### src/rtl/dmem_pkg.sv
`default_nettype none
// ============================================================================
// Module   : dmem_pkg
// Purpose  : Shared memory-op encodings, request/response types and legality
//            helper for the data-memory arbiter and its access checker.
// Revision : 1.0
// ============================================================================
package dmem_pkg;

    localparam int unsigned PKG_ADDR_W = 32;
    localparam int unsigned PKG_DATA_W = 32;

    typedef enum logic [2:0] {
        MEM_B  = 3'd0,
        MEM_H  = 3'd1,
        MEM_W  = 3'd2,
        MEM_BU = 3'd4,
        MEM_HU = 3'd5
    } memop_e;

    typedef struct packed {
        logic [PKG_ADDR_W-1:0] addr;
        logic [PKG_DATA_W-1:0] wdata;
        logic [2:0]            memop;
        logic                  we;
    } mem_req_t;

    typedef struct packed {
        logic [PKG_DATA_W-1:0] rdata;
        logic                  err;
    } mem_rsp_t;

    // Encoding and alignment only; the address range depends on the memory size.
    function automatic logic memop_legal(input logic [2:0] memop, input logic we,
                                         input logic [1:0] addr_lo);
        logic ok;
        case (memop)
            MEM_B:   ok = 1'b1;
            MEM_BU:  ok = !we;
            MEM_H:   ok = !addr_lo[0];
            MEM_HU:  ok = !we && !addr_lo[0];
            MEM_W:   ok = (addr_lo == 2'b00);
            default: ok = 1'b0;
        endcase
        return ok;
    endfunction

endpackage
`default_nettype wire

### src/rtl/dmem_access_check.sv
`default_nettype none
// ============================================================================
// Module   : dmem_access_check
// Purpose  : Combinational legality check of one memory request.
// Revision : 1.0
// ============================================================================
module dmem_access_check import dmem_pkg::*; #(
    parameter int ADDR_W      = 32,
    parameter int DEPTH_WORDS = 32768
) (
    input  logic [2:0]        memop_i,
    input  logic              we_i,
    input  logic [ADDR_W-1:0] addr_i,
    output logic              err_o
);

    localparam logic [63:0] LIMIT = 64'(DEPTH_WORDS) * 64'd4;

    assign err_o = !memop_legal(memop_i, we_i, addr_i[1:0]) || (64'(addr_i) >= LIMIT);

endmodule
`default_nettype wire

### src/rtl/dmem_arbiter.sv
`default_nettype none
// ============================================================================
// Module   : dmem_arbiter
// Purpose  : Two-port fixed-priority arbiter with starvation guard in front of
//            the single-ported data memory; one-cycle response path.
// Revision : 1.0
// ============================================================================
module dmem_arbiter import dmem_pkg::*; #(
    parameter int ADDR_W      = 32,
    parameter int DATA_W      = 32,
    parameter int DEPTH_WORDS = 32768,
    parameter int MAX_WAIT    = 8
) (
    input  logic              clk,
    input  logic              rst_n,
    input  logic              p0_valid,
    output logic              p0_ready,
    input  logic [ADDR_W-1:0] p0_addr,
    input  logic [DATA_W-1:0] p0_wdata,
    input  logic [2:0]        p0_memop,
    input  logic              p0_we,
    output logic              p0_rsp_valid,
    output logic [DATA_W-1:0] p0_rdata,
    output logic              p0_rsp_err,
    input  logic              p1_valid,
    output logic              p1_ready,
    input  logic [ADDR_W-1:0] p1_addr,
    input  logic [DATA_W-1:0] p1_wdata,
    input  logic [2:0]        p1_memop,
    input  logic              p1_we,
    output logic              p1_rsp_valid,
    output logic [DATA_W-1:0] p1_rdata,
    output logic              p1_rsp_err,
    output logic [ADDR_W-1:0] mem_addr,
    output logic [DATA_W-1:0] mem_din,
    output logic [2:0]        mem_memop,
    output logic              mem_we,
    input  logic [DATA_W-1:0] mem_dout
);

    localparam logic [7:0] MAX_WAIT_C = 8'(MAX_WAIT);

    mem_req_t          req0, req1, win;
    logic [7:0]        wait_q, wait_d;
    logic              gnt0, gnt1, any_gnt, chk_err, req_err, issue, rd_ok;
    logic [ADDR_W-1:0] last_addr_q;
    logic [DATA_W-1:0] last_din_q;
    logic [2:0]        last_op_q;
    logic              rsp_vld_q, rsp_port_q, rsp_is_read_q, rsp_err_q;

    assign req0 = '{addr: p0_addr, wdata: p0_wdata, memop: p0_memop, we: p0_we};
    assign req1 = '{addr: p1_addr, wdata: p1_wdata, memop: p1_memop, we: p1_we};

    // Grants are masked while in reset so no request is accepted or forwarded.
    assign gnt1    = rst_n && p1_valid && ((wait_q == MAX_WAIT_C) || !p0_valid);
    assign gnt0    = rst_n && p0_valid && !gnt1;
    assign any_gnt = gnt0 || gnt1;
    assign win     = gnt1 ? req1 : req0;

    assign p0_ready = gnt0;
    assign p1_ready = gnt1;

    dmem_access_check #(
        .ADDR_W      (ADDR_W),
        .DEPTH_WORDS (DEPTH_WORDS)
    ) u_check (
        .memop_i (win.memop),
        .we_i    (win.we),
        .addr_i  (win.addr),
        .err_o   (chk_err)
    );

    assign req_err = any_gnt && chk_err;
    assign issue   = any_gnt && !chk_err;

    // Idle and rejected cycles replay the last issued command to avoid toggling.
    assign mem_we    = issue && win.we;
    assign mem_addr  = issue ? win.addr  : last_addr_q;
    assign mem_din   = issue ? win.wdata : last_din_q;
    assign mem_memop = issue ? win.memop : last_op_q;

    always_comb begin
        wait_d = wait_q;
        if (!p1_valid || gnt1) begin
            wait_d = 8'd0;
        end else if (wait_q < MAX_WAIT_C) begin
            wait_d = wait_q + 8'd1;
        end
    end

    always_ff @(posedge clk or negedge rst_n) begin
        if (!rst_n) begin
            wait_q        <= 8'd0;
            rsp_vld_q     <= 1'b0;
            rsp_port_q    <= 1'b0;
            rsp_is_read_q <= 1'b0;
            rsp_err_q     <= 1'b0;
            last_addr_q   <= '0;
            last_din_q    <= '0;
            last_op_q     <= 3'd0;
        end else begin
            wait_q        <= wait_d;
            rsp_vld_q     <= any_gnt;
            rsp_port_q    <= gnt1;
            rsp_is_read_q <= !win.we;
            rsp_err_q     <= req_err;
            if (issue) begin
                last_addr_q <= win.addr;
                last_din_q  <= win.wdata;
                last_op_q   <= win.memop;
            end
        end
    end

    assign rd_ok        = rsp_is_read_q && !rsp_err_q;
    assign p0_rsp_valid = rsp_vld_q && !rsp_port_q;
    assign p1_rsp_valid = rsp_vld_q && rsp_port_q;
    assign p0_rdata     = (p0_rsp_valid && rd_ok) ? mem_dout : '0;
    assign p1_rdata     = (p1_rsp_valid && rd_ok) ? mem_dout : '0;
    assign p0_rsp_err   = p0_rsp_valid && rsp_err_q;
    assign p1_rsp_err   = p1_rsp_valid && rsp_err_q;

endmodule
`default_nettype wire

### config.mk
export PLATFORM = ihp-sg13g2
export DESIGN_NAME = dmem_arbiter
export DESIGN_NICKNAME = d
export VERILOG_FILES = /design/src/rtl/dmem_pkg.sv /design/src/rtl/dmem_access_check.sv /design/src/rtl/dmem_arbiter.sv
export SDC_FILE = /design/constraint.sdc
export NUM_CORES = 1
export LEC_CHECK = 0
export ABC_AREA = 1
export BUFFER_PORTS_ARGS = -buffer_cell sg13g2_buf_2
export CAP_MARGIN = 10
export CORE_UTILIZATION = 30
export DETAILED_ROUTE_END_ITERATION = 6
export PLACE_DENSITY = 0.7
export SYNTH_ARGS = -nofsm -noshare
export SYNTH_HDL_FRONTEND = slang
export SYNTH_SLANG_ARGS = --single-unit
export TNS_END_PERCENT = 50
### constraint.sdc
create_clock -name clk -period 2.1 [get_ports clk]
set_input_delay 0.42 -clock clk [delete_from_list [all_inputs] [get_ports clk]]
set_output_delay 0.42 -clock clk [all_outputs]
set_load 0.02 [all_outputs]
After elaboration in Yosys (flattened, before gate mapping). Cells that the tools add are included. W data, S select, Z words.

Add/sub/neg operators: 1. Muxes and demuxes: 9. Reduce and logical (&&, ||, !) cells: 31. Magnitude comparators: 2. Eq/ne operators: 5.

Operators by type and width (count): $mux W32 (4); $mux W68 (1); $ge A32 B18 Y1 const B (1); $mux W8 (2); $logic_and A1 B1 Y1 (15); $logic_not A1 Y1 (9); $add A8 B1 Y8 const B (1); $eq A8 B4 Y1 const B (1); $lt A8 B4 Y1 const B (1); $eq A3 B3 Y1 const B (2); $pmux W1 S5 (1); $logic_or A1 B1 Y1 (4); $eq A3 B1 Y1 const B (1); $eq A3 B2 Y1 const B (1); $logic_not A3 Y1 (1); $mux W3 (1); $logic_not A2 Y1 (1); $reduce_bool A2 Y1 (1).

Register bits: 79. Logic and storage cells: 56. Output and inout bits: 138. Input port bits: 172.

Depth between registers and ports, before layout. Gate-level depths: netlist of run 1.

Depth in word-level cells: 12. Mapped depth: 18.

Modules after synthesis. Synthesis of run 1 repeated with hierarchy kept, for this count alone.

Cells, all modules: 748. Area, all modules: 9264.3 um2.

By module, submodules not included: dmem_arbiter (seq. area each 3870.1 um2, cells an instance 725, times used 1, area each 9057.5 um2); dmem_access_check (seq. area each 0.0 um2, cells an instance 23, times used 1, area each 206.8 um2).

Least setup slack after synthesis of run 1. No wires, ideal clock.

Kind: input port to output port. Start: input port p1_valid. End: output port mem_we. Required time: 1.680 ns. Data arrival time: 1.536 ns. Path slack: 0.144 ns. Stages on the path: 13. Cells stage by stage: buf_1 -> nand3_1 -> buf_4 -> nand2_2 -> nand2_2 -> nor2_2 -> nand2_1 -> nand2_1 -> nand3_1 -> buf_8 -> buf_16 -> buf_8 -> nor2_1.

Longest elaborated chain between the ends: 11. Elaborated cells between the ends (all ways): 22. Those cells by class: order compare (1); eq/ne (4); mux (2); reduce/logical (15).

RTL lines: start, declared (RTL line dmem_arbiter.sv:25) `input logic p1_valid,`; $logic_and A1 B1 Y1 (*) (2 in series) (RTL line dmem_arbiter.sv:55) `assign gnt1 = rst_n && p1_valid && ((wait_q == MAX_WAIT_C) || !p0_valid);`; parallel branches: the longest is 8 deep, another holds $ge A32 B18 Y1; $logic_and A1 B1 Y1 (*) (RTL line dmem_arbiter.sv:77) `assign mem_we = issue && win.we;`; end, declared (RTL line dmem_arbiter.sv:37) `output logic mem_we,`.

Mark *: on every way between the ends.

Worst setup path after layout of run 1.
Start: register wait_q[1]. End: output port mem_din[24].

Longest elaborated chain between the ends: 12. Elaborated cells between the ends (all ways): 23. Those cells by class: order compare (1); eq/ne (5); mux (3); reduce/logical (14).

RTL lines: start, declared (RTL line dmem_arbiter.sv:44) `logic [7:0] wait_q, wait_d;`; start signal, assigned (RTL line dmem_arbiter.sv:102) `wait_q <= wait_d;`; $eq A8 B4 Y1 (*) (RTL line dmem_arbiter.sv:55); $logic_or A1 B1 Y1 (*) (RTL line dmem_arbiter.sv:55); $logic_and A1 B1 Y1 (*) (RTL line dmem_arbiter.sv:55); parallel branches: the longest is 8 deep, another holds $ge A32 B18 Y1; $mux W32 (*); end, declared (RTL line dmem_arbiter.sv:35) `output logic [DATA_W-1:0] mem_din,`.

Marked as above.

==> results of run 1 <==
==> what timing repair did <==
item | CTS | global route
pin swaps | 18 | 22
gates resized for setup | 64 | 99
setup endpoints to repair | 68 | 72
setup buffers | 35 | 34
==> final timing paths <==
check                           from              to  slack, ns  cells after the start
max in group asynchronous      rst_n   last_din_q[6]       0.89                      5
min in group asynchronous      rst_n       wait_q[4]       0.46                      2
setup reg to reg           wait_q[1]  last_din_q[31]      -0.18                     26
setup / recovery           wait_q[1]     mem_din[24]      -0.21                     17
hold / removal             wait_q[6]       wait_q[6]       0.27                      2
hold reg to reg            wait_q[6]       wait_q[6]       0.27                      2
==> flip-flops by register name (all words and copies together), names as in the netlist <==
signal / flops
rsp_is_read_q: 1
wait_q: 8
last_din_q: 32
rsp_err_q: 1
rsp_port_q: 1
last_op_q: 3
last_addr_q: 32
rsp_vld_q: 1
==> worst max-delay path, cell delays in order (launching register included) <==
cell and delay (ns):
dfrbpq_2 0.20, inv_4 0.04, nand2_2 0.05, nor2_2 0.07
nand2_2 0.07, nand2_2 0.04, nand3_1 0.09, buf_2 0.13
buf_1 0.08, o21ai_1 0.16, a21oi_1 0.10, nand3_1 0.06
buf_4 0.12, buf_16 0.09, buf_16 0.07, nand2_1 0.06
nand2_1 0.06, buf_2 0.11
==> power breakdown <==
group | switching, uW | internal (uW) | total, uW
combinational | 158 | 173 | 331
clock | 481 | 1140 | 1620
sequential | 3.17 | 2040 | 2050
total | 642 | 3360 | 4000
==> metal layers <==
metal / wire [um] / up-vias
Metal3: 11600 / 76
Metal4: 495 / 0
Metal1: - / 2680
Metal5: 0 / -
Metal2: 13100 / 2194
==> layout make-up <==
class | instances | area (sq um) | share of cell area
timing repair buffer | 471 | 5110 | 0.370
sequential | 79 | 3880 | 0.280
multi-input combinational | 368 | 3740 | 0.271
clock buffer | 17 | 749 | 0.0541
inverter | 60 | 348 | 0.0252
clock inverter | 1 | 5.44 | 0.000393
==> cells by family after synthesis <==
family                    Yosys count
xor gates and xnor gates            2
muxes                              47
DFF                                79
AOI/OAI and AO/OA                   6
and+or+nand+nor                   313
buffers and inverters              95
==> cell usage in the layout, fill, tap and decap left out, drive strengths merged, types with 2 or more instances in the layout <==
cell / count
a21oi: 5
and2: 16
buf: 488
dfrbpq: 79
inv: 61
mux2: 47
nand2: 138
nand2b: 2
nand3: 59
nand4: 5
nor2: 80
nor2b: 2
nor3: 4
nor4: 5
or4: 2
xnor2: 2
==> per-stage QoR <==
stage	total power, uW	hold slack, ns
CTS	4020	0.274
detailed placement	2380	0.265
global placement	2380	0.263
floorplan	2190	0.255
global route	4120	0.280
finish	4000	0.272
==> results.sh, run 1 <==
export IMPL_clkLatencyLatePin_ns=0.29
export IMPL_rsz0062_at_grt="yes"
export IMPL_maxCapViolCount=0
export IMPL_tightest_slew_ns=0.305
export IMPL_metal4_usage=0
export IMPL_wl_um=25200
export IMPL_placedCellCount=918
export IMPL_ir_worst_vdd_v=0.00779
export IMPL_worst_slack_ns=-0.212
export IMPL_ys_seq_area_frac=0.474
export IMPL_area_growth_syn_to_layout_pct=69.4
export IMPL_stdcell_count=996
export IMPL_fmax_ghz=0.433
export IMPL_yosysMostFrequentCell="nand2_1"
export IMPL_dr_pass1_iters=4
export IMPL_drt_initial_drc_count=207
export IMPL_critical_path_class="reg2out"
export IMPL_preCtsSetupSlack_ns=-0.0287
export IMPL_cts_tree="built"
export IMPL_synth_xor_area_frac=0.00355
export IMPL_p_per_area_nw_per_um2=289
export IMPL_fill_cells=1547
export IMPL_yosys_warnings=1
export IMPL_ctsHoldBuffers=0
export IMPL_fin_area_sq_um=13800
export IMPL_synth_ff_type="dfrbpq_1"
export IMPL_synth_cell_types=23
export IMPL_fin_util=0.517
export IMPL_synthSimpleGateAreaFrac=0.311
export IMPL_synth_comb_area_leader="simple AND/OR/NAND/NOR gates"
export IMPL_start_util=0.305
export IMPL_synth_commonest_cells="nand2_1, dfrbpq_1, nor2_1"
export IMPL_grt_usage=0.0787
export IMPL_fp_dieH_um=200
export IMPL_n_antenna_cell=0
export IMPL_portBuffers=309
export IMPL_netlist_instances=542
export IMPL_slew_violations=0
export IMPL_grt_pass1_vias=5164
export IMPL_avgSynthCellArea_sq_um=15.1
export IMPL_worstHoldPathType="reg2reg"
export IMPL_setup_viol_count_final=69
export IMPL_coreArea_sq_um=26800
export IMPL_cts_sinks=79
export IMPL_synth_top_area_share=0.474
export IMPL_cp_start_kind="flop"
export IMPL_setup_tns_ns=-11.49
export IMPL_io_pins=310
export IMPL_ys_seq_elements=79
export IMPL_clk_pin_slew_worst_paths_ns=0.03
export IMPL_required_ns=1.68
export IMPL_place_area_sq_um=11400
export IMPL_drv_fanout=1
export IMPL_antenna_found_initial=0
export IMPL_drt_wirelength_per_cell_um=25.3
export IMPL_grt_start_max_net_pins=17
export IMPL_grt_pass1_wl_um=35700
export IMPL_synthMuxAreaShare=0.104
export IMPL_root_buffer="buf_8"
export IMPL_synth_compound_area_frac=0.00666
export IMPL_drive_gt1_frac=0.474
export IMPL_hold_violations=0
export IMPL_cts_buffer_depth=2
export IMPL_endpoint_kind="primary output"
export IMPL_slew_headroom=0.878
export IMPL_place_hpwl_um=20100
export IMPL_grtUsagemetal2=0.189
export IMPL_cts_buffers_inserted=17
export IMPL_overflow=0
export IMPL_die_width_um=200
export IMPL_finClkSkew_ns=0.00865
export IMPL_global_route_usage_metal3=0.131
export IMPL_fin_crit_sh=1.10
export IMPL_layout_nets=1169
export IMPL_drc_errors=0
export IMPL_ant_nets=0
export IMPL_crit_path_max_fanout=8
export IMPL_viasPerCell=4.97
export IMPL_syn_nets=714
export IMPL_power_leakage_uw=0.935
export IMPL_synth_area_top_cells="dfrbpq_1, nand2_1, mux2_1"
export IMPL_violations="max-fanout violations, negative setup slack"
export IMPL_place_gp_congestion=0.591
export IMPL_tapCellCount=0
export IMPL_cts_htree_levels=4
export IMPL_status="complete, but fails checks"
export IMPL_rows=43
export IMPL_die_area_sq_um=40000
export IMPL_cp_arrival_ns=1.89
export IMPL_syn_area_sq_um=8170
export IMPL_yosysTopAreaCell="dfrbpq_1"
export IMPL_busiest_layer="Metal2"
export IMPL_vias=4950
export IMPL_post_route_min_period_ns=2.31
No activity file was read; power rests on OpenSTA's default activity.
==> inputs of run 2 (changes only) <==
--- a/config.mk
+++ b/config.mk
@@ -9,6 +9,7 @@
 export BUFFER_PORTS_ARGS = -buffer_cell sg13g2_buf_2
 export CAP_MARGIN = 10
 export CORE_UTILIZATION = 30
+export CTS_BUF_LIST = sg13g2_buf_4
 export DETAILED_ROUTE_END_ITERATION = 6
 export PLACE_DENSITY = 0.7
 export SYNTH_ARGS = -nofsm -noshare
==> run 2 against run 1 <==
Net effect: the run still ends with max-fanout violations, negative setup slack unresolved; via count decreased by 0.79%; first-iteration DRC count decreased by 24%; die area unchanged; routed wire length decreased by 0.87%; utilization decreased by 1.7 points; combinational power about the same; power decreased by 25%; global-route usage decreased by 0.066 points; non-clock buffer count decreased by 2; critical path type is now reg2reg; highest routed layer unchanged.
==> results.sh, run 2 (synthesis results as in run 1) <==
export IMPL_status="complete, but fails checks"
export IMPL_violations="max-fanout violations, negative setup slack"
export IMPL_final_common_cell="buf_2"
export IMPL_hold_path_end="wait_q[6]"
export IMPL_drt_initial_drc_count=158
export IMPL_slew_violations=0
export IMPL_path_buf_inv=17
export IMPL_layout_nets=1167
export IMPL_area_growth_syn_to_layout_pct=64.0
export IMPL_cts_buffers_inserted=17
export IMPL_cp_start_kind="flop"
export IMPL_drv_fanout=1
export IMPL_hp_start="wait_q[6]"
export IMPL_start_util=0.305
export IMPL_cts_buffer_depth=2
export IMPL_vias=4911
export IMPL_setup_viol_count_final=69
export IMPL_final_cell_mix="buf_2, buf_1, nand2_2"
export IMPL_drt_wirelength_per_cell_um=25.1
export IMPL_rows=43
export IMPL_preCtsSetupSlack_ns=-0.0287
export IMPL_cts_htree_levels=4
export IMPL_worstHoldPathType="reg2reg"
export IMPL_io_pins=310
export IMPL_fin_util=0.501
export IMPL_p_sw_frac=0.164
export IMPL_worstReg2RegEnd="last_din_q[31]"
export IMPL_coreArea_sq_um=26800
export IMPL_ir_worst_vdd_v=0.00523
export IMPL_p_clk_frac=0.209
export IMPL_hold_slack_ns=0.276
export IMPL_cts_tree="built"
export IMPL_worst_slack_ns=-0.248
export IMPL_wl_um=25000
export IMPL_drive_gt1_frac=0.485
export IMPL_power_frac_seq=0.681
export IMPL_hold_depth=2
export IMPL_cp_arrival_ns=2.52
export IMPL_finClkSkew_ns=0.00428
export IMPL_maxCapViolCount=0
export IMPL_hold_violations=0
export IMPL_setup_tns_ns=-10.41
export IMPL_post_route_min_period_ns=2.35
export IMPL_die_area_sq_um=40000
export IMPL_grt_start_max_net_pins=17
export IMPL_cts_sinks=79
export IMPL_portBuffers=309
export IMPL_cp_common_cell="buf_1"
export IMPL_grt_usage=0.0781
export IMPL_power_leakage_uw=0.947
export IMPL_ant_nets=0
export IMPL_clkLatencyLatePin_ns=0.28
export IMPL_dr_pass1_iters=4
export IMPL_fmax_ghz=0.426
export IMPL_slowest_stage="dfrbpq_2"
export IMPL_timing_rr_start="wait_q[1]"
export IMPL_overflow=0
export IMPL_critical_path_class="reg2reg"
export IMPL_p_comb_frac=0.110
export IMPL_drc_errors=0
export IMPL_die_width_um=200
export IMPL_crit_family="buffers and inverters"
export IMPL_rsz0062_at_grt="yes"
export IMPL_n_antenna_cell=0
export IMPL_antenna_found_initial=0
export IMPL_tightest_slew_ns=0.308
export IMPL_p_per_area_nw_per_um2=224
export IMPL_fin_crit_sh=1.12
export IMPL_grt_pass1_vias=5166
export IMPL_viasPerCell=4.94
export IMPL_slew_headroom=0.877
export IMPL_required_ns=2.27
export IMPL_clk_pin_slew_worst_paths_ns=0.04
export IMPL_power_internal_uw=2510
export IMPL_reg2reg_depth=27
export IMPL_grt_pass1_wl_um=35500
export IMPL_crit_path_max_fanout=8
export IMPL_root_buffer="buf_4"
export IMPL_r2r_setup_slack_ns=-0.25
export IMPL_reg_top3="last_addr_q x32, last_din_q x32, wait_q x8"
export IMPL_fp_dieH_um=200
export IMPL_tapCellCount=0
export IMPL_endpoint_kind="flop"
export IMPL_power_switching_uw=490
export IMPL_place_gp_congestion=0.591
export IMPL_place_hpwl_um=20100
export IMPL_slowest_delay_ns=0.21
## run 2: cell types whose count changed in the layout (fill, tap and decap cells not counted)
cell	before	now
buf_16	23	7
buf_4	5	22
inv_4	2	1
and2_1	7	6
nand2_1	58	50
buf_2	282	280
nand2_2	80	88
buf_8	55	57
and2_2	9	10
buf_1	123	120
inv_2	6	7
## run 2: worst max-delay path by stage
stage | start | endpoint | depth (start not counted)
floorplan | p1_valid | mem_we | 13
global placement | rst_n | mem_addr[12] | 14
detailed placement | rst_n | mem_addr[12] | 14
CTS | wait_q[7] | mem_din[6] | 20
global route | wait_q[1] | last_din_q[31] | 29
finish | wait_q[1] | last_din_q[31] | 27
## run 2: what timing repair did
action,4_1_cts,5_1_grt
pin swaps,19,19
endpoints found under the setup margin,68,72
hold endpoints to repair,0,0
hold buffers,0,0
gates cloned,0,0
setup buffers,35,32
gates resized for setup,64,111
## run 2: tightest hold or removal path, stage by stage, from the launching register on
cell and delay, ns:
dfrbpq_1 0.18, inv_2 0.03, nor2_1 0.03
## run 2: layer usage
metal   GRT usage  wire, um
Metal3      0.131     11600
Metal2      0.186     13100
Metal5          0         0
Metal4   0.000554       232
## run 2: power by group through the flow
stage          clock [uW]  sequential (uW)  combinational [uW]
2_1_floorplan           0             2070                 129
3_3_place_gp            0             2060                 312
4_1_cts               659             2040                 323
6_report              627             2040                 330
5_1_grt               711             2040                 360
3_5_place_dp            0             2060                 316
## run 2: stage by stage
| step | area, sq um | cells | total power [uW] |
|---|---|---|---|
| floorplan | 8170 | 542 | 2190 |
| global placement | 11400 | 918 | 2380 |
| detailed placement | 11400 | 918 | 2380 |
| CTS | 12400 | 971 | 3020 |
| global route | 13400 | 994 | 3110 |
| finish | 13400 | 994 | 3000 |
## run 2: cell type report
| class | instances | area (sq um) |
|---|---|---|
| Clock inverter | 1 | 5.44 |
| Clock buffer | 17 | 247 |
| Timing Repair Buffer | 469 | 5150 |
| Multi-Input combinational cell | 368 | 3780 |
| Fill cell | 1588 | 13400 |
| Inverter | 60 | 345 |
| Sequential cell | 79 | 3880 |
==> inputs of run 3 (changes only) <==
--- a/config.mk
+++ b/config.mk
@@ -8,10 +8,10 @@
 export ABC_AREA = 1
 export BUFFER_PORTS_ARGS = -buffer_cell sg13g2_buf_2
 export CAP_MARGIN = 10
-export CORE_UTILIZATION = 30
+export CORE_UTILIZATION = 35
 export CTS_BUF_LIST = sg13g2_buf_4
 export DETAILED_ROUTE_END_ITERATION = 6
-export PLACE_DENSITY = 0.7
+export PLACE_DENSITY = 0.78
 export SYNTH_ARGS = -nofsm -noshare
 export SYNTH_HDL_FRONTEND = slang
 export SYNTH_SLANG_ARGS = --single-unit
==> run 3 against run 2 <==
Net effect: the flow still finishes with violations (max-fanout violations, negative setup slack); utilization increased by 8.2 points; sequential share of layout area decreased by 0.066 points; global-route usage increased by 1.6 points; clock skew increased by 0.0034 ns; maximum frequency decreased by 1.7%; critical endpoint is now mem_din[16]; largest cell class unchanged; highest routed layer unchanged.
==> results.sh, run 3 (synthesis results as in run 1) <==
export IMPL_cts_buffer_depth=2
export IMPL_path_buf_inv=9
export IMPL_cts_tree="built"
export IMPL_cp_start_kind="flop"
export IMPL_die_width_um=188
export IMPL_place_gp_congestion=0.615
export IMPL_drv_fanout=1
export IMPL_cp_cell_sequence="inv_2 -> nand2_2 -> nor2_2 -> nand2_2 -> nand2_2 -> nand3_1 -> buf_8 -> inv_2 -> buf_1 -> nand2_2 -> nand2_2 -> inv_1 -> a21oi_2 -> nand3_1 -> buf_8 -> buf_8 -> buf_4 -> nand2_1 -> nand2_1 -> buf_2"
export IMPL_finClkSkew_ns=0.00773
export IMPL_cts_buffers_inserted=17
export IMPL_slew_headroom=0.882
export IMPL_crit_family="buffers and inverters"
export IMPL_worstHoldPathType="reg2reg"
export IMPL_placedCellCount=928
export IMPL_slowest_stage="dfrbpq_2"
export IMPL_hold_slack_ns=0.276
export IMPL_maxCapViolCount=0
export IMPL_clkLatencyLatePin_ns=0.28
export IMPL_overflow=0
export IMPL_area_growth_syn_to_layout_pct=64.2
export IMPL_n_antenna_cell=0
export IMPL_drc_errors=0
export IMPL_place_hpwl_um=20900
export IMPL_clk_pin_slew_worst_paths_ns=0.04
export IMPL_fmax_ghz=0.419
export IMPL_rsz0062_at_grt="yes"
export IMPL_root_buffer="buf_4"
export IMPL_critical_path_class="reg2out"
export IMPL_preCtsSetupSlack_ns=-0.109
export IMPL_hold_depth=2
export IMPL_p_clk_frac=0.209
export IMPL_drt_wirelength_per_cell_um=26.0
export IMPL_required_ns=1.68
export IMPL_fill_cells=1246
export IMPL_setup_viol_count_final=69
export IMPL_dr_pass1_iters=4
export IMPL_wl_um=26000
export IMPL_tapCellCount=0
export IMPL_layout_nets=1170
export IMPL_ir_worst_vdd_v=0.00514
export IMPL_endpoint_kind="primary output"
export IMPL_tightest_slew_ns=0.295
export IMPL_multi_input_area_sq_um=3740
export IMPL_status="complete, but fails checks"
export IMPL_cts_sinks=79
export IMPL_antenna_found_initial=0
export IMPL_rows=40
export IMPL_power_frac_seq=0.679
export IMPL_io_pins=310
export IMPL_ctsHoldBuffers=0
export IMPL_cts_htree_levels=4
export IMPL_portBuffers=309
export IMPL_grt_pass1_vias=5303
export IMPL_drive_gt1_frac=0.469
export IMPL_fp_dieH_um=188
export IMPL_register_area_sq_um=3870
export IMPL_worstSetupPathDepth=20
export IMPL_power_leakage_uw=0.724
export IMPL_grt_pass1_wl_um=38300
export IMPL_cp_common_cell="nand2_2"
export IMPL_hold_violations=0
export IMPL_p_comb_frac=0.112
export IMPL_coreArea_sq_um=23000
export IMPL_fin_util=0.583
export IMPL_reg2reg_depth=29
export IMPL_fin_crit_sh=1.14
export IMPL_power_internal_uw=2510
export IMPL_stdcell_count=997
export IMPL_start_util=0.355
export IMPL_grt_start_max_net_pins=17
export IMPL_die_area_sq_um=35300
export IMPL_grt_usage=0.0943
export IMPL_vias=5036
export IMPL_final_cell_mix="buf_2, buf_1, nand2_2"
export IMPL_violations="max-fanout violations, negative setup slack"
export IMPL_p_sw_frac=0.165
export IMPL_slew_violations=0
export IMPL_p_per_area_nw_per_um2=224
export IMPL_post_route_min_period_ns=2.39
export IMPL_worst_slack_ns=-0.289
export IMPL_reg_top3="last_addr_q x32, last_din_q x32, wait_q x8"
export IMPL_crit_path_max_fanout=7
export IMPL_final_common_cell="buf_2"
export IMPL_slowest_delay_ns=0.19
export IMPL_cp_arrival_ns=1.97
export IMPL_drt_initial_drc_count=281
export IMPL_ant_nets=0
export IMPL_viasPerCell=5.05
export IMPL_power_switching_uw=497
[run 3: changes by cell type in the layout (fill, tap and decap cells not counted), sizes merged]
cell	before	now
buf	486	489
[run 3: worst paths after layout]
kind | from | end | slack, ns
setup / recovery | wait_q[1] | mem_din[16] | -0.29
hold / removal | wait_q[6] | wait_q[6] | 0.28
setup reg to reg | wait_q[1] | last_addr_q[7] | -0.21
hold reg to reg | wait_q[6] | wait_q[6] | 0.28
max in group asynchronous | rst_n | last_din_q[10] | 0.66
min in group asynchronous | rst_n | last_addr_q[1] | 0.44
[run 3: final cells by class]
type	count	area share
multi-input combinational	368	0.279
inverter	60	0.0257
clock buffer	17	0.0184
clock inverter	1	0.000406
sequential	79	0.289
timing repair buffer	472	0.388
[run 3: metrics by stage]
step	area [sq um]	setup TNS, ns	power [uW]
5_1_grt	13400	-29.56	3100
3_3_place_gp	11500	-1.95	2380
6_report	13400	-17.13	3000
4_1_cts	12800	-16.77	3010
2_1_floorplan	8170	0	2190
3_5_place_dp	11500	-3.69	2390
[run 3: power by group through the flow]
| stage | logic [uW] | clock network [uW] | registers, uW |
|---|---|---|---|
| 2_1_floorplan | 129 | 0 | 2070 |
| 5_1_grt | 364 | 703 | 2040 |
| 3_5_place_dp | 322 | 0 | 2060 |
| 6_report | 335 | 629 | 2040 |
| 4_1_cts | 329 | 643 | 2040 |
| 3_3_place_gp | 315 | 0 | 2060 |
[run 3: routing by layer]
| metal | track usage | vias to the layer above | share of wire | wire [um] |
|---|---|---|---|---|
| Metal1 | - | 2684 | - | - |
| Metal2 | 0.225 | 2263 | 0.52 | 13400 |
| Metal3 | 0.158 | 89 | 0.46 | 12000 |
| Metal4 | 0.00189 | 0 | 0.022 | 582 |
| Metal5 | 0 | - | 0 | 0 |
[run 3: timing repair]
item	in CTS	in global routing
pin swaps	6	6
setup buffers	41	22
setup endpoints to repair	68	70
resized for setup	87	76
hold endpoints to repair	0	0
[run 3: worst reg2reg max path: cells and delay by family, from the launching register on]
kind | cells | stage delay (ns)
compound gates | 1 | 0.06
buf+inv | 18 | 1.25
flops | 1 | 0.19
simple gates | 10 | 0.69
